Note: the PDK is modified. The flow below ran on IHP SG13G2 with a modified .lib file, in which the cells' delays, pin capacitances and power were randomly rescaled. The results are therefore not those of the original IHP SG13G2. The other PDK files (.lef, .gds, wire RC) are unchanged.

`config.mk`:
```
export PLATFORM = ihp-sg13g2
export DESIGN_NAME = ahb_dma_copy
export DESIGN_NICKNAME = d
export VERILOG_FILES = /design/src/rtl/ahb_dma_copy.sv
export SDC_FILE = /design/constraint.sdc
export NUM_CORES = 1
export LEC_CHECK = 0
export ABC_AREA = 0
export BUFFER_PORTS_ARGS = -buffer_cell sg13g2_buf_4
export CORE_MARGIN = 25
export CORE_UTILIZATION = 62
export DETAILED_ROUTE_END_ITERATION = 10
export LIB_FILES = /design/modified/sg13g2_stdcell_typ_1p20V_25C.lib
export MAX_ROUTING_LAYER = Metal4
export PLACE_DENSITY = 0.88
export SLEW_MARGIN = 40
export SYNTH_ARGS = -nofsm -noshare
export SYNTH_HDL_FRONTEND = slang
export SYNTH_SLANG_ARGS = --single-unit
```
`constraint.sdc`:
```
create_clock -name I_ahb_clk -period 2.1 [get_ports I_ahb_clk]
set_input_delay 0.21 -clock I_ahb_clk [delete_from_list [all_inputs] [get_ports I_ahb_clk]]
set_output_delay 0.21 -clock I_ahb_clk [all_outputs]
set_load 0.01 [all_outputs]
```
`src/rtl/ahb_dma_copy.sv`:
```
// rtl/ahb_dma_copy.sv - AHB-Lite initiator copying a block of 32-bit words from src to dst
// One NONSEQ SINGLE read then one NONSEQ SINGLE write per word; never two transfers outstanding.
module ahb_dma_copy #(
  parameter int LEN_W = 16
) (
  input  logic             I_ahb_clk,
  input  logic             I_rst,
  input  logic             I_start,
  input  logic [31:0]      I_src_addr,
  input  logic [31:0]      I_dst_addr,
  input  logic [LEN_W-1:0] I_len,
  output logic             O_busy,
  output logic             O_done,
  output logic             O_err,
  output logic [31:0]      O_err_addr,
  output logic [1:0]       O_ahb_htrans,
  output logic             O_ahb_hwrite,
  output logic [31:0]      O_ahb_haddr,
  output logic [2:0]       O_ahb_hsize,
  output logic [2:0]       O_ahb_hburst,
  output logic [3:0]       O_ahb_hprot,
  output logic             O_ahb_hmastlock,
  output logic [31:0]      O_ahb_hwdata,
  input  logic [31:0]      I_ahb_hrdata,
  input  logic [1:0]       I_ahb_hresp,
  input  logic             I_ahb_hready
);

  typedef enum logic [2:0] {
    S_IDLE,
    S_RD_ADDR,
    S_RD_DATA,
    S_WR_ADDR,
    S_WR_DATA,
    S_ERR,
    S_DONE
  } state_t;

  localparam logic [1:0] HTRANS_IDLE   = 2'b00;
  localparam logic [1:0] HTRANS_NONSEQ = 2'b10;
  localparam logic [1:0] HRESP_ERROR   = 2'b01;

  state_t r_state;
  state_t w_next;

  logic [31:0]      r_src;
  logic [31:0]      r_dst;
  logic [31:0]      r_haddr;
  logic [31:0]      r_data;
  logic [31:0]      r_hwdata;
  logic [31:0]      r_err_addr;
  logic [LEN_W-1:0] r_len;
  logic [LEN_W-1:0] r_count;
  logic             r_hwrite;
  logic             r_err;

  logic [31:0]      w_src_aligned;
  logic [31:0]      w_dst_aligned;
  logic [31:0]      w_src_inc;
  logic [31:0]      w_dst_inc;
  logic [LEN_W-1:0] w_count_inc;
  logic             w_resp_err;
  logic             w_accept;
  logic             w_rd_cap;
  logic             w_wr_ok;
  logic             w_err_hit;
  logic [1:0]       w_htrans;

  assign w_src_aligned = I_src_addr & 32'hFFFF_FFFC;
  assign w_dst_aligned = I_dst_addr & 32'hFFFF_FFFC;
  assign w_src_inc     = r_src + 32'd4;
  assign w_dst_inc     = r_dst + 32'd4;
  assign w_count_inc   = r_count + LEN_W'(1);
  assign w_resp_err    = (I_ahb_hresp == HRESP_ERROR);

  always_ff @(posedge I_ahb_clk) begin
    if (I_rst) begin
      r_state <= S_IDLE;
    end else begin
      r_state <= w_next;
    end
  end

  always_comb begin
    w_next    = r_state;
    w_htrans  = HTRANS_IDLE;
    w_accept  = 1'b0;
    w_rd_cap  = 1'b0;
    w_wr_ok   = 1'b0;
    w_err_hit = 1'b0;
    case (r_state)
      S_IDLE: begin
        if (I_start) begin
          w_accept = 1'b1;
          w_next   = (I_len == '0) ? S_DONE : S_RD_ADDR;
        end
      end
      S_RD_ADDR: begin
        w_htrans = HTRANS_NONSEQ;
        if (I_ahb_hready) begin
          w_next = S_RD_DATA;
        end
      end
      S_RD_DATA: begin
        // An ERROR seen with hready low is the first cycle of the two-cycle response.
        if (w_resp_err) begin
          w_err_hit = 1'b1;
          w_next    = I_ahb_hready ? S_DONE : S_ERR;
        end else if (I_ahb_hready) begin
          w_rd_cap = 1'b1;
          w_next   = S_WR_ADDR;
        end
      end
      S_WR_ADDR: begin
        w_htrans = HTRANS_NONSEQ;
        if (I_ahb_hready) begin
          w_next = S_WR_DATA;
        end
      end
      S_WR_DATA: begin
        if (w_resp_err) begin
          w_err_hit = 1'b1;
          w_next    = I_ahb_hready ? S_DONE : S_ERR;
        end else if (I_ahb_hready) begin
          w_wr_ok = 1'b1;
          w_next  = (w_count_inc == r_len) ? S_DONE : S_RD_ADDR;
        end
      end
      S_ERR: begin
        if (I_ahb_hready) begin
          w_next = S_DONE;
        end
      end
      S_DONE: begin
        w_next = S_IDLE;
      end
      default: begin
        w_next = S_IDLE;
      end
    endcase
  end

  always_ff @(posedge I_ahb_clk) begin
    if (I_rst) begin
      r_src      <= '0;
      r_dst      <= '0;
      r_len      <= '0;
      r_count    <= '0;
      r_haddr    <= '0;
      r_hwrite   <= 1'b0;
      r_data     <= '0;
      r_hwdata   <= '0;
      r_err      <= 1'b0;
      r_err_addr <= '0;
    end else begin
      if (w_accept) begin
        r_src      <= w_src_aligned;
        r_dst      <= w_dst_aligned;
        r_len      <= I_len;
        r_count    <= '0;
        r_err      <= 1'b0;
        r_err_addr <= '0;
        if (I_len != '0) begin
          r_haddr  <= w_src_aligned;
          r_hwrite <= 1'b0;
        end
      end
      // Address/direction are loaded on entry to an address phase and held otherwise.
      if (w_rd_cap) begin
        r_data   <= I_ahb_hrdata;
        r_haddr  <= r_dst;
        r_hwrite <= 1'b1;
      end
      if (r_state == S_WR_ADDR && I_ahb_hready) begin
        r_hwdata <= r_data;
      end
      if (w_wr_ok) begin
        r_count <= w_count_inc;
        r_src   <= w_src_inc;
        r_dst   <= w_dst_inc;
        if (w_count_inc != r_len) begin
          r_haddr  <= w_src_inc;
          r_hwrite <= 1'b0;
        end
      end
      if (w_err_hit) begin
        r_err      <= 1'b1;
        r_err_addr <= r_haddr;
      end
    end
  end

  assign O_busy          = (r_state != S_IDLE);
  assign O_done          = (r_state == S_DONE);
  assign O_err           = r_err;
  assign O_err_addr      = r_err_addr;
  assign O_ahb_htrans    = w_htrans;
  assign O_ahb_hwrite    = r_hwrite;
  assign O_ahb_haddr     = r_haddr;
  assign O_ahb_hsize     = 3'b010;
  assign O_ahb_hburst    = 3'b000;
  assign O_ahb_hprot     = 4'b0011;
  assign O_ahb_hmastlock = 1'b0;
  assign O_ahb_hwdata    = r_hwdata;

endmodule
```
`ihp-sg13g2_excerpts/config.mk`:
```
# Excerpt of ihp-sg13g2/config.mk
# The design's config.mk overrides what is set with ?=.
export DONT_USE_CELLS += \
sg13g2_lgcp_1 \
sg13g2_sighold \
sg13g2_slgcp_1 \
sg13g2_dfrbp_2
export MIN_ROUTING_LAYER    ?= Metal2
export MAX_ROUTING_LAYER    ?= Metal5
```
`ihp-sg13g2_excerpts/tech.lef`:
```
# Excerpt of ihp-sg13g2/lef/sg13g2_tech.lef
LAYER Metal2
  TYPE ROUTING ;
  DIRECTION VERTICAL ;
  PITCH 0.48 ;
  WIDTH 0.20 ;
END Metal2
LAYER Metal3
  TYPE ROUTING ;
  DIRECTION HORIZONTAL ;
  PITCH 0.42 ;
  WIDTH 0.20 ;
END Metal3
LAYER Metal4
  TYPE ROUTING ;
  DIRECTION VERTICAL ;
  PITCH 0.48 ;
  WIDTH 0.20 ;
END Metal4
LAYER Metal5
  TYPE ROUTING ;
  DIRECTION HORIZONTAL ;
  PITCH 0.42 ;
  WIDTH 0.20 ;
END Metal5
# Excerpt of ihp-sg13g2/lef/sg13g2_stdcell.lef
SITE CoreSite
  CLASS CORE ;
  SIZE 0.48 BY 3.78 ;
END CoreSite
```
`ihp-sg13g2_excerpts/setRC.tcl`:
```
# Excerpt of ihp-sg13g2/setRC.tcl
# Resistance in kohm and capacitance in pF, per um of wire. Final timing uses extracted values instead.
set_layer_rc -layer Metal2 -resistance 2.53519E-03 -capacitance 1.69121E-04
set_layer_rc -layer Metal3 -resistance 1.54329E-03 -capacitance 1.82832E-04
set_layer_rc -layer Metal4 -resistance 6.31424E-04 -capacitance 1.66454E-04
set_layer_rc -layer Metal5 -resistance 6.84051E-04 -capacitance 8.57431E-05
set_wire_rc -signal -resistance 2.07259E-03 -capacitance 1.73072E-04
set_wire_rc -clock -resistance 2.48603E-03 -capacitance 1.44812E-04
```
`ihp-sg13g2_excerpts/modified/cells.lib`:
```
/* modified .lib (not the original values) */
/* An excerpt, not the whole library; the values are the modified ones that the flow read. It holds,
   for a selection of cell families, the type with the most total area after synthesis of the first
   run. It also covers part of the worst setup path after synthesis of the first run. Some of that
   path's arcs have their delay table, with only the index points near the path's slews and loads.
   Of an arc's conditions, only those that set its delay on the path are kept. Further tables are
   examples, with their first few index points only. Everything else is left out. */
/* /design/modified/sg13g2_stdcell_typ_1p20V_25C.lib (modified) */
library (sg13g2_stdcell_typ_1p20V_25C) {
  delay_model : table_lookup;
  capacitive_load_unit (1,pf);
  leakage_power_unit : "1pW";
  time_unit : "1ns";
  voltage_unit : "1V";
  input_threshold_pct_fall : 50;
  input_threshold_pct_rise : 50;
  nom_voltage : 1.2;
  output_threshold_pct_fall : 50;
  output_threshold_pct_rise : 50;
  slew_lower_threshold_pct_fall : 20;
  slew_lower_threshold_pct_rise : 20;
  slew_upper_threshold_pct_fall : 80;
  slew_upper_threshold_pct_rise : 80;
  power_lut_template (POWER_7x7ds1) {
    variable_1 : input_transition_time;
    variable_2 : total_output_net_capacitance;
  }
  lu_table_template (TIMING_DELAY_7x7ds1) {
    variable_1 : input_net_transition;
    variable_2 : total_output_net_capacitance;
  }
  power_lut_template (passive_POWER_7x1ds1) {
    variable_1 : input_transition_time;
  }
  cell (sg13g2_a21oi_1) {
    area : 9.072;
    cell_leakage_power : 160.268;
    pin (Y) {
      direction : "output";
      function : "!((A1*A2)+B1)";
      internal_power () {
        related_pin : "B1";
        rise_power (POWER_7x7ds1) {
          index_1 ("0.0186, 0.0966, 0.174");
          index_2 ("0.001, 0.0234, 0.039");
          values ( \
            "0.00149925, 0.00179838, 0.00177079", \
            "0.00145951, 0.00163201, 0.00166412", \
            "0.00156246, 0.00158083, 0.00162061" \
          );
        }
      }
    }
    pin (A1) {
      direction : "input";
      capacitance : 0.0029235;
    }
    pin (A2) {
      direction : "input";
      capacitance : 0.00295801;
    }
    pin (B1) {
      direction : "input";
      capacitance : 0.00279194;
    }
  }
  cell (sg13g2_a21oi_2) {
    area : 14.5152;
    pin (Y) {
      direction : "output";
      function : "!((A1*A2)+B1)";
      timing () {
        related_pin : "A2";
        timing_sense : negative_unate;
        timing_type : combinational;
        cell_fall (TIMING_DELAY_7x7ds1) {
          index_1 ("0.0186, 0.0966, 0.174");
          index_2 ("0.001, 0.0468");
          values ( \
            "0.0236206, 0.0799965", \
            "0.0398463, 0.101681", \
            "0.0502492, 0.120396" \
          );
        }
      }
    }
    pin (A1) {
      direction : "input";
      capacitance : 0.00563865;
    }
    pin (A2) {
      direction : "input";
      capacitance : 0.00589787;
    }
    pin (B1) {
      direction : "input";
      capacitance : 0.00547091;
    }
  }
  cell (sg13g2_and2_1) {
    area : 9.072;
    pin (X) {
      direction : "output";
      function : "(A*B)";
      timing () {
        related_pin : "B";
        timing_sense : positive_unate;
        timing_type : combinational;
        cell_fall (TIMING_DELAY_7x7ds1) {
          index_1 ("0.0186, 0.0966");
          index_2 ("0.001, 0.0234");
          values ( \
            "0.0393247, 0.0754976", \
            "0.0623142, 0.0992109" \
          );
        }
      }
    }
    pin (A) {
      direction : "input";
      capacitance : 0.00320363;
    }
    pin (B) {
      direction : "input";
      capacitance : 0.00319551;
    }
  }
  cell (sg13g2_and3_1) {
    area : 12.7008;
    cell_leakage_power : 351.989;
    pin (X) {
      direction : "output";
      function : "(A*B*C)";
    }
    pin (A) {
      direction : "input";
      capacitance : 0.00319501;
    }
    pin (B) {
      direction : "input";
      capacitance : 0.00316816;
    }
    pin (C) {
      direction : "input";
      capacitance : 0.00317832;
    }
  }
  cell (sg13g2_buf_1) {
    area : 7.2576;
    cell_leakage_power : 327.641;
    pin (X) {
      direction : "output";
      function : "A";
    }
    pin (A) {
      direction : "input";
      capacitance : 0.00228602;
    }
  }
  cell (sg13g2_buf_8) {
    area : 23.5872;
    pin (X) {
      direction : "output";
      function : "A";
      timing () {
        related_pin : "A";
        timing_sense : positive_unate;
        timing_type : combinational;
        cell_rise (TIMING_DELAY_7x7ds1) {
          index_1 ("0.0186, 0.0966, 0.174");
          index_2 ("0.001, 0.1872, 0.312");
          values ( \
            "0.0480485, 0.110691, 0.148417", \
            "0.0805635, 0.144218, 0.181815", \
            "0.101717, 0.16706, 0.204577" \
          );
        }
      }
    }
    pin (A) {
      direction : "input";
      capacitance : 0.00865144;
    }
  }
  cell (sg13g2_dfrbpq_1) {
    area : 48.9888;
    cell_leakage_power : 1112.92;
    pin (Q) {
      direction : "output";
      function : "IQ";
      timing () {
        related_pin : "CLK";
        timing_sense : non_unate;
        timing_type : rising_edge;
        cell_rise (TIMING_DELAY_7x7ds1) {
          index_1 ("0.0186, 0.0966, 0.174");
          index_2 ("0.001, 0.0234");
          values ( \
            "0.121923, 0.172814", \
            "0.151229, 0.202568", \
            "0.171251, 0.222495" \
          );
        }
      }
    }
    pin (CLK) {
      direction : "input";
      capacitance : 0.00301895;
      internal_power () {
        rise_power (passive_POWER_7x1ds1) {
          index_1 ("0.0186, 0.0966, 0.174");
          values ( \
            "0.00740136, 0.00714254, 0.00716022" \
          );
        }
      }
    }
    pin (D) {
      direction : "input";
      capacitance : 0.00154739;
    }
    pin (RESET_B) {
      direction : "input";
      capacitance : 0.00554446;
    }
    ff (IQ,IQN) {
      clear : "RESET_B'";
      clocked_on : "CLK";
      next_state : "D";
    }
  }
  cell (sg13g2_inv_1) {
    area : 5.4432;
    cell_leakage_power : 185.859;
    pin (Y) {
      direction : "output";
      function : "!(A)";
      timing () {
        related_pin : "A";
        timing_sense : negative_unate;
        timing_type : combinational;
        cell_rise (TIMING_DELAY_7x7ds1) {
          index_1 ("0.0186, 0.0966");
          index_2 ("0.001, 0.0234, 0.039");
          values ( \
            "0.0189195, 0.0781051, 0.117886", \
            "0.0366467, 0.117189, 0.158555" \
          );
        }
      }
    }
    pin (A) {
      direction : "input";
      capacitance : 0.00324022;
    }
  }
  cell (sg13g2_mux2_1) {
    area : 18.144;
    cell_leakage_power : 371.972;
    pin (X) {
      direction : "output";
      function : "(!S*A0)+(S*A1)";
      timing () {
        related_pin : "S";
        timing_sense : negative_unate;
        timing_type : combinational;
        when : "(A0 * !A1)";
        cell_fall (TIMING_DELAY_7x7ds1) {
          index_1 ("0.0186, 0.0966");
          index_2 ("0.001, 0.0234");
          values ( \
            "0.135835, 0.20059", \
            "0.168552, 0.233237" \
          );
        }
      }
    }
    pin (A0) {
      direction : "input";
      capacitance : 0.00316983;
    }
    pin (A1) {
      direction : "input";
      capacitance : 0.00328846;
    }
    pin (S) {
      direction : "input";
      capacitance : 0.00575735;
    }
  }
  cell (sg13g2_nand2_1) {
    area : 7.2576;
    cell_leakage_power : 132.43;
    pin (Y) {
      direction : "output";
      function : "!(A*B)";
      internal_power () {
        related_pin : "B";
        rise_power (POWER_7x7ds1) {
          index_1 ("0.0186, 0.0966, 0.174");
          index_2 ("0.001, 0.0234");
          values ( \
            "0.00220587, 0.00237271", \
            "0.00203336, 0.00221878", \
            "0.00216492, 0.00214904" \
          );
        }
      }
    }
    pin (A) {
      direction : "input";
      capacitance : 0.00369399;
    }
    pin (B) {
      direction : "input";
      capacitance : 0.00381199;
    }
  }
  cell (sg13g2_nand4_1) {
    area : 10.8864;
    pin (Y) {
      direction : "output";
      function : "!(A*B*C*D)";
      timing () {
        related_pin : "D";
        timing_sense : negative_unate;
        timing_type : combinational;
        cell_fall (TIMING_DELAY_7x7ds1) {
          index_1 ("0.0186, 0.0966, 0.174, 0.3294");
          index_2 ("0.001, 0.0234, 0.039");
          values ( \
            "0.058899, 0.185232, 0.272242", \
            "0.0772437, 0.205889, 0.293155", \
            "0.089815, 0.22254, 0.310188", \
            "0.108268, 0.251351, 0.341203" \
          );
        }
      }
    }
    pin (A) {
      direction : "input";
      capacitance : 0.00367492;
    }
    pin (B) {
      direction : "input";
      capacitance : 0.00385324;
    }
    pin (C) {
      direction : "input";
      capacitance : 0.00387721;
    }
    pin (D) {
      direction : "input";
      capacitance : 0.00383916;
    }
  }
  cell (sg13g2_nor2_1) {
    area : 7.2576;
    cell_leakage_power : 110.288;
    pin (Y) {
      direction : "output";
      function : "!(A+B)";
    }
    pin (A) {
      direction : "input";
      capacitance : 0.00407451;
    }
    pin (B) {
      direction : "input";
      capacitance : 0.00391154;
    }
  }
  cell (sg13g2_nor4_2) {
    area : 21.7728;
    pin (Y) {
      direction : "output";
      function : "!(A+B+C+D)";
      timing () {
        related_pin : "A";
        timing_sense : negative_unate;
        timing_type : combinational;
        cell_rise (TIMING_DELAY_7x7ds1) {
          index_1 ("0.0186, 0.0966");
          index_2 ("0.001, 0.0468, 0.078");
          values ( \
            "0.0867391, 0.301169, 0.444985", \
            "0.106595, 0.321454, 0.465786" \
          );
        }
      }
    }
    pin (A) {
      direction : "input";
      capacitance : 0.0077169;
    }
    pin (B) {
      direction : "input";
      capacitance : 0.00766099;
    }
    pin (C) {
      direction : "input";
      capacitance : 0.00760056;
    }
    pin (D) {
      direction : "input";
      capacitance : 0.00741552;
    }
  }
  cell (sg13g2_o21ai_1) {
    area : 9.072;
    cell_leakage_power : 210.222;
    pin (Y) {
      direction : "output";
      function : "!((A1+A2)*B1)";
      timing () {
        related_pin : "A1";
        timing_sense : negative_unate;
        timing_type : combinational;
        cell_rise (TIMING_DELAY_7x7ds1) {
          index_1 ("0.0186, 0.0966");
          index_2 ("0.001, 0.0234");
          values ( \
            "0.0728572, 0.243753", \
            "0.10393, 0.279075" \
          );
        }
      }
    }
    pin (A1) {
      direction : "input";
      capacitance : 0.00384357;
    }
    pin (A2) {
      direction : "input";
      capacitance : 0.00380828;
    }
    pin (B1) {
      direction : "input";
      capacitance : 0.00365898;
    }
  }
  cell (sg13g2_or2_1) {
    area : 9.072;
    cell_leakage_power : 286.089;
    pin (X) {
      direction : "output";
      function : "(A+B)";
      timing () {
        related_pin : "A";
        timing_sense : positive_unate;
        timing_type : combinational;
        cell_rise (TIMING_DELAY_7x7ds1) {
          index_1 ("0.0186, 0.0966, 0.174");
          index_2 ("0.001, 0.0234");
          values ( \
            "0.052421, 0.113777", \
            "0.0869833, 0.148826", \
            "0.109272, 0.171924" \
          );
        }
      }
    }
    pin (A) {
      direction : "input";
      capacitance : 0.00323406;
    }
    pin (B) {
      direction : "input";
      capacitance : 0.00300923;
    }
  }
  cell (sg13g2_tiehi) {
    area : 7.2576;
    cell_leakage_power : 80.1312;
    pin (L_HI) {
      direction : "output";
      function : "1";
    }
  }
  cell (sg13g2_xnor2_1) {
    area : 14.5152;
    cell_leakage_power : 529.766;
    pin (Y) {
      direction : "output";
      function : "!(A^B)";
      timing () {
        related_pin : "B";
        timing_sense : non_unate;
        timing_type : combinational;
        cell_rise (TIMING_DELAY_7x7ds1) {
          index_1 ("0.0966, 0.174, 0.3294");
          index_2 ("0.001, 0.0234, 0.039");
          values ( \
            "0.052053, 0.149194, 0.21151", \
            "0.0642991, 0.172843, 0.235828", \
            "0.0808735, 0.214244, 0.283042" \
          );
        }
      }
    }
    pin (A) {
      direction : "input";
      capacitance : 0.00674615;
    }
    pin (B) {
      direction : "input";
      capacitance : 0.00610597;
    }
  }
}
```
(results with the modified .lib)
# --- Use of the excerpt's cells after synthesis of the first run ---
synth_cells_by_type:
  columns: ["cell", "n", "total_area_um2"]
  rows:
  - ["dfrbpq_1", 225, 11022.5]
  - ["a21oi_1", 230, 2086.6]
  - ["nand2_1", 249, 1807.1]
  - ["buf_1", 141, 1023.3]
  - ["o21ai_1", 101, 916.3]
  - ["nor2_1", 112, 812.9]
  - ["mux2_1", 36, 653.2]
  - ["xnor2_1", 30, 435.5]
  - ["and3_1", 34, 431.8]
  - ["buf_8", 12, 283.0]
  - ["and2_1", 20, 181.4]
  - ["nand4_1", 16, 174.2]
  - ["inv_1", 24, 130.6]
  - ["nor4_2", 3, 65.3]
  - ["or2_1", 6, 54.4]
  - ["a21oi_2", 1, 14.5]
  - ["tiehi", 1, 7.3]
  - ["other types (18)", 278, 3038.3]
  - ["all cells", 1519, 23138.2]

# --- Cell delays on the worst setup path before layout of the first run ---
# No wires, ideal clock.
synth_launch:
  path_type: "register -> register"
  launch_clock_arrival_ns: 0.0000
synth_path_arcs:
  columns: ["cell", "arc", "edge_in_out", "input_transition_ns", "load_pF", "cell_delay_ns", "t_out_ns"]
  rows:
  - ["dfrbpq_1", "CLK->Q", "rise->rise", 0.0000, 0.0088, 0.1326, 0.1326]
  - ["buf_8", "A->X", "rise->rise", 0.0367, 0.0248, 0.0636, 0.1962]
  - ["nand4_1", "D->Y", "rise->fall", 0.0229, 0.0036, 0.0745, 0.2707]
  - ["buf_4", "A->X", "fall->fall", 0.0558, 0.0279, 0.0852, 0.3559]
  - ["nor4_2", "A->Y", "fall->rise", 0.0318, 0.0227, 0.1919, 0.5478]
  - ["nand4_1", "D->Y", "rise->fall", 0.1974, 0.0122, 0.1599, 0.7078]
  - ["xnor2_1", "B->Y", "fall->rise", 0.1253, 0.0060, 0.0792, 0.7869]
  - ["a21oi_2", "A2->Y", "rise->fall", 0.0656, 0.0097, 0.0447, 0.8316]
  - ["and2_1", "B->X", "fall->fall", 0.0302, 0.0085, 0.0549, 0.8865]
  - ["buf_8", "A->X", "fall->fall", 0.0239, 0.0325, 0.0659, 0.9525]
  - ["nor2_2", "B->Y", "fall->rise", 0.0239, 0.0088, 0.0441, 0.9966]
  - ["buf_8", "A->X", "rise->rise", 0.0467, 0.0524, 0.0772, 1.0737]
  - ["buf_8", "A->X", "rise->rise", 0.0347, 0.0581, 0.0740, 1.1478]
  - ["mux2_1", "S->X", "rise->fall", 0.0366, 0.0016, 0.1450, 1.2928]
synth_capture:
  arrival_ns: 1.2928
  required_ns: 2.0051
  path_slack_ns: 0.7123

(results with the modified .lib)
==> summary.md, run 1 <==
| Metric | Value |
|---|---|
| Pwr dens | `394 nW/um2` |
| Syn_area_per_cell | `15.2 um2` |
| Seq/Total Area, Yosys | `0.476` |
| Number of setup violations in the final report | `0` |
| Worst-Margin Slew | `0.348 ns` |
| Worst R2R Start | `r_count[5]` |
| Max Slew Vio Count | `0` |
| Max Cap Viol | `0` |
| Worst Path Max Fanout | `8` |
| Synth cell types | `35` |
| DR iter-0 viols | `1012` |
| Top cells by area, synth | `dfrbpq_1, a21oi_1, nand2_1, buf_1, o21ai_1` |
| Count leader, synth | `nand2_1` |
| Crit path from | `r_count[5]` |
| TritonCTS Buffers | `38` |
| R2r setup slk | `0.24 ns` |
| Inserted Diodes | `0` |
| Post-synthesis cell type with the largest combined area | `dfrbpq_1` |
| RSZ-0062 raised after global routing | `false` |
| Outcome | `finished, final reports clean` |
| 1st-pass router iterations | `5` |
| Post-CTS resize count | `0` |
| Worst-skew pair later-pin latency | `0.25 ns` |
| Commonest cells post-synth | `nand2_1, a21oi_1, dfrbpq_1` |
| Placed insts | `1943` |
| Synth Instances | `1519` |
| Synthesized area | `23100 um2` |
| Top FF cell, synth | `dfrbpq_1` |
| Yosys warns | `1` |
| Min-delay src | `I_rst` |
| Startpoint Class | `flip-flop` |
| DRC | `0` |
| CP max stage cell | `nand4_1` |
| Area share of the largest cell type after synthesis | `0.476` |
| Routed WL per cell | `30.2 um` |
| Clk slew on worst S/H paths | `0.02 ns` |
| Final setup TNS | `0 ns` |
| Boundary pin count | `231` |
| Hold WC Path Type | `in -> reg` |
| Grt ovf | `0` |
| Pin count of the biggest net entering global routing | `9` |
| Final Routed Wirelength | `59900 um` |
| NumNets Final | `2101` |
| DIE HEIGHT | `243 um` |
| Worst Clk Skew | `0.00579 ns` |
| Initial antenna violation count | `0` |
| FP Rows | `50` |
| #FFs+latches synth | `225` |
| Worst IR Drop VDD | `13.1 mV` |
| Max-fanout violation count | `0` |
| TAP cells | `0` |
| CTS H-tree depth | `3` |
| Crit-path leading delay family | `simple AND/OR/NAND/NOR gates` |
| DRT antenna net count | `0` |
| Crit Path Class | `reg -> reg` |
| Final Hold Vio Count | `0` |
| Port bufs | `214` |
| Initial Util | `0.636` |
| GR Util All Layers | `0.182` |
| Final Cycle Share | `0.884` |
| FILL cells | `1450` |
| Tmin final | `1.86 ns` |
| Leak pwr | `1.25 uW` |
| Clock buffer depth | `3` |
| Slowest stage delay, CP | `0.28 ns` |
| RR Endpoint | `O_ahb_haddr[16]` |
| # hold bufs at CTS | `0` |
| Via count | `12600` |
| Critical path buffer and inverter count | `1` |
| Vias/cell | `6.33` |
| R2R depth | `9` |
| Die X | `243 um` |
| Vias in the first global route | `12200` |
| Max frequency | `538 MHz` |
| Synth-to-layout area growth | `26.3%` |
| Placer Congestion | `0.732` |
| CP required | `2.25 ns` |
| Detailed Place HPWL | `45300 um` |
| Most frequent CP cell | `nor4_1` |
| Final non-filler cell total | `1986` |
| Critical path endpoint category | `flip-flop` |
| Hold depth | `2` |
| Cell Chain, Critical Path | `nand4_1 -> nor4_2 -> nor4_1 -> nor4_1 -> a21oi_2 -> and2_1 -> nor2_2 -> buf_1 -> mux2_1` |
| Setup Fix Bufs, Post-CTS | `0` |
| Root Buffer Master | `buf_8` |
| CTS sink count | `225` |
| Share of post-route cells with drive strength above 1 | `0.133` |
| Die area | `59100 um2` |
| Crit path DAT | `2.01 ns` |
| Core area | `36400 um2` |
| CTS tree | `done` |
| Slew margin rel. | `0.861` |
| First-pass GRT wire length | `90000 um` |
| Hold Path End | `r_dst[23]` |
[cells in the final DEF (no fill, tap or decap), types with 32 or more instances in the layout]
cell type / instances
mux2_1: 36
buf_4: 214
a221oi_1: 32
nand2_1: 249
nor3_1: 39
o21ai_1: 101
buf_16: 33
buf_1: 150
a21oi_1: 230
and3_1: 34
tiehi: 228
nand3_1: 63
dfrbpq_1: 225
nor2_1: 112
[cell families (layout without fill, tap and decap cells)]
kind of cell / Yosys count / after routing / share of synthesized area
AND/OR/NAND/NOR: 610 / 610 / 0.226
AO/OA/AOI/OAI: 399 / 399 / 0.168
other: 2 / 237 / 0.000627
buffers and inverters: 201 / 433 / 0.0725
multiplexers: 36 / 36 / 0.0282
flip-flops: 225 / 225 / 0.476
XOR/XNOR: 46 / 46 / 0.0289
[layer usage]
| metal | share of wire | vias up | track usage | wire length [um] |
|---|---|---|---|---|
| Metal1 | - | 6097 | - | - |
| Metal5 | 0 | - | - | 0 |
| Metal4 | 0.063 | 0 | 0.00762 | 3770 |
| Metal3 | 0.44 | 625 | 0.202 | 26500 |
| Metal2 | 0.49 | 5843 | 0.331 | 29600 |
[how the worst max path moves through the flow]
stage	to	slack (ns)	depth (start not counted)
floorplan	O_ahb_haddr[11]	0.71	13
global placement	O_ahb_haddr[19]	0.33	9
detailed placement	O_ahb_haddr[20]	0.27	9
CTS	O_ahb_haddr[20]	0.26	10
global route	O_ahb_haddr[16]	0.13	9
finish	O_ahb_haddr[16]	0.24	9
[area by class of cell]
cell class | count | area, um2 | area share
Clock buffer | 42 | 1710 | 0.0585
Multi-Input combinational cell | 1091 | 10400 | 0.357
Inverter | 24 | 131 | 0.00447
Tie cell | 237 | 1720 | 0.0589
Sequential cell | 225 | 11000 | 0.377
Clock inverter | 1 | 5.44 | 0.000186
Timing Repair Buffer | 366 | 4210 | 0.144
[where the power goes]
part	internal [uW]	switching, uW
registers	4410	470
clock network	2650	1390
logic	954	1630
total	8020	3480
[registers in the layout (all words and copies together) (netlist names)]
| signal | cells |
|---|---|
| O_ahb_haddr | 32 |
| O_ahb_hwdata | 32 |
| O_ahb_hwrite | 1 |
| O_err | 1 |
| O_err_addr | 32 |
| r_count | 16 |
| r_data | 32 |
| r_dst | 30 |
| r_len | 16 |
| r_src | 30 |
| r_state | 3 |
[per-stage QoR]
step | utilization | worst slack (ns) | power, uW | hold slack (ns) | area [um2]
after floorplan | - | 0.712 | 6340 | 0.200 | 24800
after global placement | 0.756 | 0.328 | 7260 | 0.202 | 27500
after detailed placement | 0.756 | 0.273 | 7380 | 0.207 | 27500
after CTS | 0.803 | 0.264 | 11400 | 0.0672 | 29200
after global routing | 0.803 | 0.128 | 11900 | 0.0583 | 29200
final | 0.803 | 0.243 | 11500 | 0.0859 | 29200
No activity file was read; power rests on OpenSTA's default activity.
==> run 2, diff against run 1 <==
--- a/config.mk
+++ b/config.mk
@@ -6,13 +6,14 @@
 export NUM_CORES = 1
 export LEC_CHECK = 0
 export ABC_AREA = 0
-export BUFFER_PORTS_ARGS = -buffer_cell sg13g2_buf_4
+export BUFFER_PORTS_ARGS = -buffer_cell sg13g2_buf_2
 export CORE_MARGIN = 25
 export CORE_UTILIZATION = 62
 export DETAILED_ROUTE_END_ITERATION = 10
 export LIB_FILES = /design/modified/sg13g2_stdcell_typ_1p20V_25C.lib
 export MAX_ROUTING_LAYER = Metal4
 export PLACE_DENSITY = 0.88
+export RECOVER_POWER = 50
 export SLEW_MARGIN = 40
 export SYNTH_ARGS = -nofsm -noshare
 export SYNTH_HDL_FRONTEND = slang
(results with the modified .lib)
==> summary.md, run 2 (synthesized netlist as in run 1, its figures left out) <==
| Metric | Value |
|---|---|
| Outcome | `finished, final reports clean (unchanged)` |
| Max frequency | `511 MHz (was 538 MHz)` |
| Final Routed Wirelength | `57100 um (was 59900 um)` |
| Initial Util | `0.636 (unchanged)` |
| Tmin final | `1.96 ns (was 1.86 ns)` |
| Hold WC Path Type | `in -> reg (unchanged)` |
| Share of post-route cells with drive strength above 1 | `0.0826 (was 0.133)` |
| 1st-pass router iterations | `6 (was 5)` |
| Clk slew on worst S/H paths | `0.02 ns (about the same)` |
| Boundary pin count | `231 (unchanged)` |
| # hold bufs at CTS | `0 (unchanged)` |
| FILL cells | `1621 (was 1450)` |
| DRC | `0 (unchanged)` |
| Port bufs | `214 (unchanged)` |
| Crit-path leading delay family | `simple AND/OR/NAND/NOR gates (unchanged)` |
| Die X | `243 um (unchanged)` |
| Slew margin rel. | `0.854 (was 0.861)` |
| Max Cap Viol | `0 (unchanged)` |
| DRT antenna net count | `0 (unchanged)` |
| CTS H-tree depth | `3 (unchanged)` |
| Min-delay src | `I_ahb_hrdata[16] (was I_rst)` |
| Post-CTS resize count | `0 (unchanged)` |
| Number of setup violations in the final report | `0 (unchanged)` |
| NumNets Final | `2100 (was 2101)` |
| Synth-to-layout area growth | `20.5% (was 26.3%)` |
| Worst R2R Start | `r_count[5] (unchanged)` |
| Worst Path Max Fanout | `8 (unchanged)` |
| Die area | `59100 um2 (unchanged)` |
| Worst-skew pair later-pin latency | `0.25 ns (about the same)` |
| TritonCTS Buffers | `38 (unchanged)` |
| Commonest non-fill, non-tap cells in the layout | `nand2_1, buf_1, a21oi_1 (was nand2_1, a21oi_1, tiehi)` |
| Root Buffer Master | `buf_8 (unchanged)` |
| Max-fanout violation count | `0 (unchanged)` |
| Final non-filler cell total | `1985 (was 1986)` |
| Crit path DAT | `2.10 ns (was 2.01 ns)` |
| CP max stage cell | `nand4_1 (unchanged)` |
| Slowest stage delay, CP | `0.30 ns (was 0.28 ns)` |
| Core area | `36400 um2 (unchanged)` |
| CTS tree | `done (unchanged)` |
| Crit Path Class | `reg -> reg (unchanged)` |
| DIE HEIGHT | `243 um (unchanged)` |
| Max Slew Vio Count | `0 (unchanged)` |
| Worst-Margin Slew | `0.367 ns (was 0.348 ns)` |
| Placer Congestion | `0.729 (was 0.732)` |
| Pin count of the biggest net entering global routing | `9 (unchanged)` |
| Initial antenna violation count | `0 (unchanged)` |
| Final Hold Vio Count | `0 (unchanged)` |
| Most frequent CP cell | `nand4_1 (was nor4_1)` |
| Final setup TNS | `0 ns (unchanged)` |
| CP required | `2.24 ns (was 2.25 ns)` |
| Grt ovf | `0 (unchanged)` |
| Vias in the first global route | `12100 (was 12200)` |
| Crit path from | `r_count[5] (unchanged)` |
| FP Rows | `50 (unchanged)` |
| Leak pwr | `1.22 uW (was 1.25 uW)` |
| RSZ-0062 raised after global routing | `false (unchanged)` |
| Pwr dens | `404 nW/um2 (was 394 nW/um2)` |
| Final Cycle Share | `0.931 (was 0.884)` |
| Vias/cell | `6.17 (was 6.33)` |
| Clock buffer depth | `3 (unchanged)` |
| Startpoint Class | `flip-flop (unchanged)` |
| Setup Fix Bufs, Post-CTS | `0 (unchanged)` |
| Inserted Diodes | `0 (unchanged)` |
| DR iter-0 viols | `1112 (was 1012)` |
| First-pass GRT wire length | `86900 um (was 90000 um)` |
| Worst Clk Skew | `0.00938 ns (was 0.00579 ns)` |
| Detailed Place HPWL | `45100 um (was 45300 um)` |
| Worst IR Drop VDD | `8.65 mV (was 13.1 mV)` |
| Placed insts | `1942 (was 1943)` |
| Cell Chain, Critical Path | `nand4_1 -> nor4_2 -> nand4_1 -> xnor2_1 -> a21oi_2 -> and2_1 -> nor2_2 -> buf_1 -> mux2_1 (was nand4_1 -> nor4_2 -> nor4_1 -> nor4_1 -> a21oi_2 -> and2_1 -> nor2_2 -> buf_1 -> mux2_1)` |
| TAP cells | `0 (unchanged)` |
| Critical path buffer and inverter count | `1 (unchanged)` |
| Routed WL per cell | `28.8 um (was 30.2 um)` |
| CTS sink count | `225 (unchanged)` |
| Via count | `12300 (was 12600)` |
| GR Util All Layers | `0.174 (was 0.182)` |
| Critical path endpoint category | `flip-flop (unchanged)` |
## run 2: area by class of cell
class / instances / area (um2) / share of cell area
clock buffers: 42 / 1710 / 0.0613
clock inverters: 1 / 5.44 / 0.000195
repair buffers: 365 / 2860 / 0.103
inverters: 24 / 131 / 0.00469
multi-input cells: 1091 / 10400 / 0.374
flip-flops and latches: 225 / 11000 / 0.395
tie cells: 237 / 1720 / 0.0617
## run 2: through the flow
stage               hold slack, ns  setup WS (ns)  instance area (um2)   util  power [uW]
detailed placement           0.205          0.190                26300  0.724        7220
finish                      0.0889          0.145                27900  0.766       11300
CTS                         0.0637          0.183                28100  0.771       11300
floorplan                    0.200          0.712                24800      -        6340
global route                0.0542         0.0272                27900  0.766       11700
global placement             0.204          0.274                26300  0.724        7110
## run 2: per-layer routing
layer	global-route usage	vias up	wire (um)
Metal3	0.196	545	25500
Metal2	0.315	5612	28200
Metal1	-	6093	-
Metal5	-	-	0
Metal4	0.00459	0	3320
## run 2: path summary, 6_finish.rpt
path	endpoint	slack [ns]	depth (start not counted)
setup / recovery	O_ahb_haddr[24]	0.14	9
hold / removal	r_data[16]	0.09	3
setup reg to reg	O_ahb_haddr[24]	0.14	9
hold reg to reg	O_ahb_hwdata[10]	0.21	2
## run 2: worst min-delay path: stages
cell and delay, ns:
buf_2 0.05, nand2_1 0.02, a21oi_1 0.02
## run 2: report_power, final
part           switching [uW]  internal, uW
clock                    1360          2650
combinational            1610           784
sequential                445          4410
==> run 3, diff against run 2 <==
--- a/config.mk
+++ b/config.mk
@@ -8,11 +8,12 @@
 export ABC_AREA = 0
 export BUFFER_PORTS_ARGS = -buffer_cell sg13g2_buf_2
 export CORE_MARGIN = 25
-export CORE_UTILIZATION = 62
+export CORE_UTILIZATION = 63
+export CTS_BUF_LIST = sg13g2_buf_8
 export DETAILED_ROUTE_END_ITERATION = 10
 export LIB_FILES = /design/modified/sg13g2_stdcell_typ_1p20V_25C.lib
 export MAX_ROUTING_LAYER = Metal4
-export PLACE_DENSITY = 0.88
+export PLACE_DENSITY = 0.9
 export RECOVER_POWER = 50
 export SLEW_MARGIN = 40
 export SYNTH_ARGS = -nofsm -noshare
(results with the modified .lib)
==> summary.md, run 3 (synthesized netlist as in run 1, its figures left out) <==
| Metric | Value |
|---|---|
| Crit path DAT | `1.98 ns (was 2.10 ns)` |
| DRC | `0 (unchanged)` |
| CTS H-tree depth | `3 (unchanged)` |
| Crit Path Class | `reg -> reg (unchanged)` |
| Pin count of the biggest net entering global routing | `9 (unchanged)` |
| TritonCTS Buffers | `38 (unchanged)` |
| Worst-skew pair later-pin latency | `0.23 ns (was 0.25 ns)` |
| Post-CTS resize count | `0 (unchanged)` |
| First-pass GRT wire length | `84100 um (was 86900 um)` |
| Die area | `58400 um2 (was 59100 um2)` |
| Max-fanout violation count | `0 (unchanged)` |
| FP Rows | `50 (unchanged)` |
| Worst-Margin Slew | `0.338 ns (was 0.367 ns)` |
| DR iter-0 viols | `1075 (was 1112)` |
| Outcome | `finished, final reports clean (unchanged)` |
| Max frequency | `532 MHz (was 511 MHz)` |
| Root Buffer Master | `buf_8 (unchanged)` |
| DIE HEIGHT | `242 um (was 243 um)` |
| Inserted Diodes | `0 (unchanged)` |
| CP required | `2.20 ns (was 2.24 ns)` |
| Clock buffer depth | `3 (unchanged)` |
| Metal3 wire len | `25000 um (was 25500 um)` |
| Max Slew Vio Count | `0 (unchanged)` |
| Max Cap Viol | `0 (unchanged)` |
| Boundary pin count | `231 (unchanged)` |
| Worst IR Drop VDD | `16.8 mV (was 8.65 mV)` |
| Final Hold Vio Count | `0 (unchanged)` |
| Detailed Place HPWL | `44900 um (was 45100 um)` |
| Vias/cell | `6.22 (was 6.17)` |
| Placer Congestion | `0.706 (was 0.729)` |
| RSZ-0062 raised after global routing | `false (unchanged)` |
| Slew margin rel. | `0.865 (was 0.854)` |
| Final Routed Wirelength | `55600 um (was 57100 um)` |
| Initial antenna violation count | `0 (unchanged)` |
| Busiest metal layer after global routing | `Metal2 (unchanged)` |
| Tmin final | `1.88 ns (was 1.96 ns)` |
| Core area | `36100 um2 (was 36400 um2)` |
| Hold_ws | `0.0987 ns (was 0.0889 ns)` |
| Critical path endpoint category | `flip-flop (unchanged)` |
| TAP cells | `0 (unchanged)` |
| Final setup TNS | `0 ns (unchanged)` |
| Routed WL per cell | `28.0 um (was 28.8 um)` |
| Startpoint Class | `flip-flop (unchanged)` |
| GRT Metal2 Usage | `0.304 (was 0.315)` |
| Final Cycle Share | `0.895 (was 0.931)` |
| Grt ovf | `0 (unchanged)` |
| Total power | `9850 uW (was 11300 uW)` |
| Leak pwr | `1.20 uW (was 1.22 uW)` |
| Placed insts | `1942 (unchanged)` |
| Worst Clk Skew | `0.00864 ns (was 0.00938 ns)` |
| GR Util All Layers | `0.170 (was 0.174)` |
| FILL cells | `1622 (was 1621)` |
| # hold bufs at CTS | `0 (unchanged)` |
| Synth-to-layout area growth | `17.3% (was 20.5%)` |
| DRT antenna net count | `0 (unchanged)` |
| Number of setup violations in the final report | `0 (unchanged)` |
| Commonest non-fill, non-tap cells in the layout | `buf_1, nand2_1, a21oi_1 (was nand2_1, buf_1, a21oi_1)` |
| Via count | `12400 (was 12300)` |
| CTS sink count | `225 (unchanged)` |
| Setup Fix Bufs, Post-CTS | `0 (unchanged)` |
| Pwr dens | `363 nW/um2 (was 404 nW/um2)` |
| Share of post-route cells with drive strength above 1 | `0.0816 (was 0.0826)` |
| FF+latch area | `11000 um2 (unchanged)` |
| Final non-filler cell total | `1985 (unchanged)` |
| NumNets Final | `2100 (unchanged)` |
| Multi-input gate area | `10400 um2 (unchanged)` |
| CTS tree | `done (unchanged)` |
| WL Metal4 | `3760 um (was 3320 um)` |
| Vias in the first global route | `11900 (was 12100)` |
| Die X | `242 um (was 243 um)` |
| Initial Util | `0.641 (was 0.636)` |
| Grt Metal4 use | `0.00641 (was 0.00459)` |
| GRT Metal3 Usage | `0.193 (was 0.196)` |
| Port bufs | `214 (unchanged)` |
| Routed Metal2 length | `26800 um (was 28200 um)` |
| Commonest non-fill, non-tap cell in the layout | `buf_1` |
| Clk slew on worst S/H paths | `0.03 ns (was 0.02 ns)` |
| 1st-pass router iterations | `5 (was 6)` |
| Worst Path Max Fanout | `8 (unchanged)` |
| Hold WC Path Type | `in -> reg (unchanged)` |
[run 3: cell count changes in the layout (fill, tap and decap cells not counted), sizes merged]
cell	previous run	this run
buf	407	406
inv	25	26
[run 3: final cells by class]
type | instances | area share
tie | 237 | 0.0634
multi-input combinational | 1091 | 0.384
sequential | 225 | 0.406
clock buffer | 41 | 0.0356
timing repair buffer | 365 | 0.105
clock inverter | 2 | 0.000869
inverter | 24 | 0.00481
[run 3: per-stage QoR]
stage / util / setup WS, ns / instance area, um2
after floorplan: - / 0.712 / 24800
after detailed placement: 0.730 / 0.268 / 26300
after CTS: 0.757 / 0.246 / 27300
final: 0.752 / 0.221 / 27100
after global routing: 0.752 / 0.0832 / 27100
after global placement: 0.730 / 0.339 / 26300
[run 3: path summary, 6_finish.rpt]
check / cells after the start / end / startpoint / slack [ns]
worst max register to register: 10 / O_ahb_haddr[1] / r_count[7] / 0.22
worst min register to register: 2 / O_ahb_hwdata[24] / O_ahb_hwdata[24] / 0.21
worst max-delay path: 10 / O_ahb_haddr[1] / r_count[7] / 0.22
worst min-delay path: 3 / r_dst[17] / I_dst_addr[17] / 0.1
[run 3: worst max-delay path: stages (launching register included)]
cell,delay (ns)
dfrbpq_1,0.21
nand4_1,0.28
nor4_2,0.27
nand4_1,0.20
xnor2_1,0.10
a21oi_2,0.06
and2_1,0.15
nor2_2,0.11
buf_2,0.14
buf_1,0.10
nor4_1,0.15
[run 3: power breakdown]
| part | total (uW) | switching [uW] | internal, uW |
|---|---|---|---|
| sequential | 4840 | 440 | 4400 |
| clock | 2640 | 1160 | 1480 |
| combinational | 2370 | 1580 | 784 |
[run 3: per-layer routing]
metal | up-vias | share of wire
Metal1 | 6090 | -
Metal5 | - | 0
Metal4 | 0 | 0.068
Metal3 | 614 | 0.45
Metal2 | 5648 | 0.48
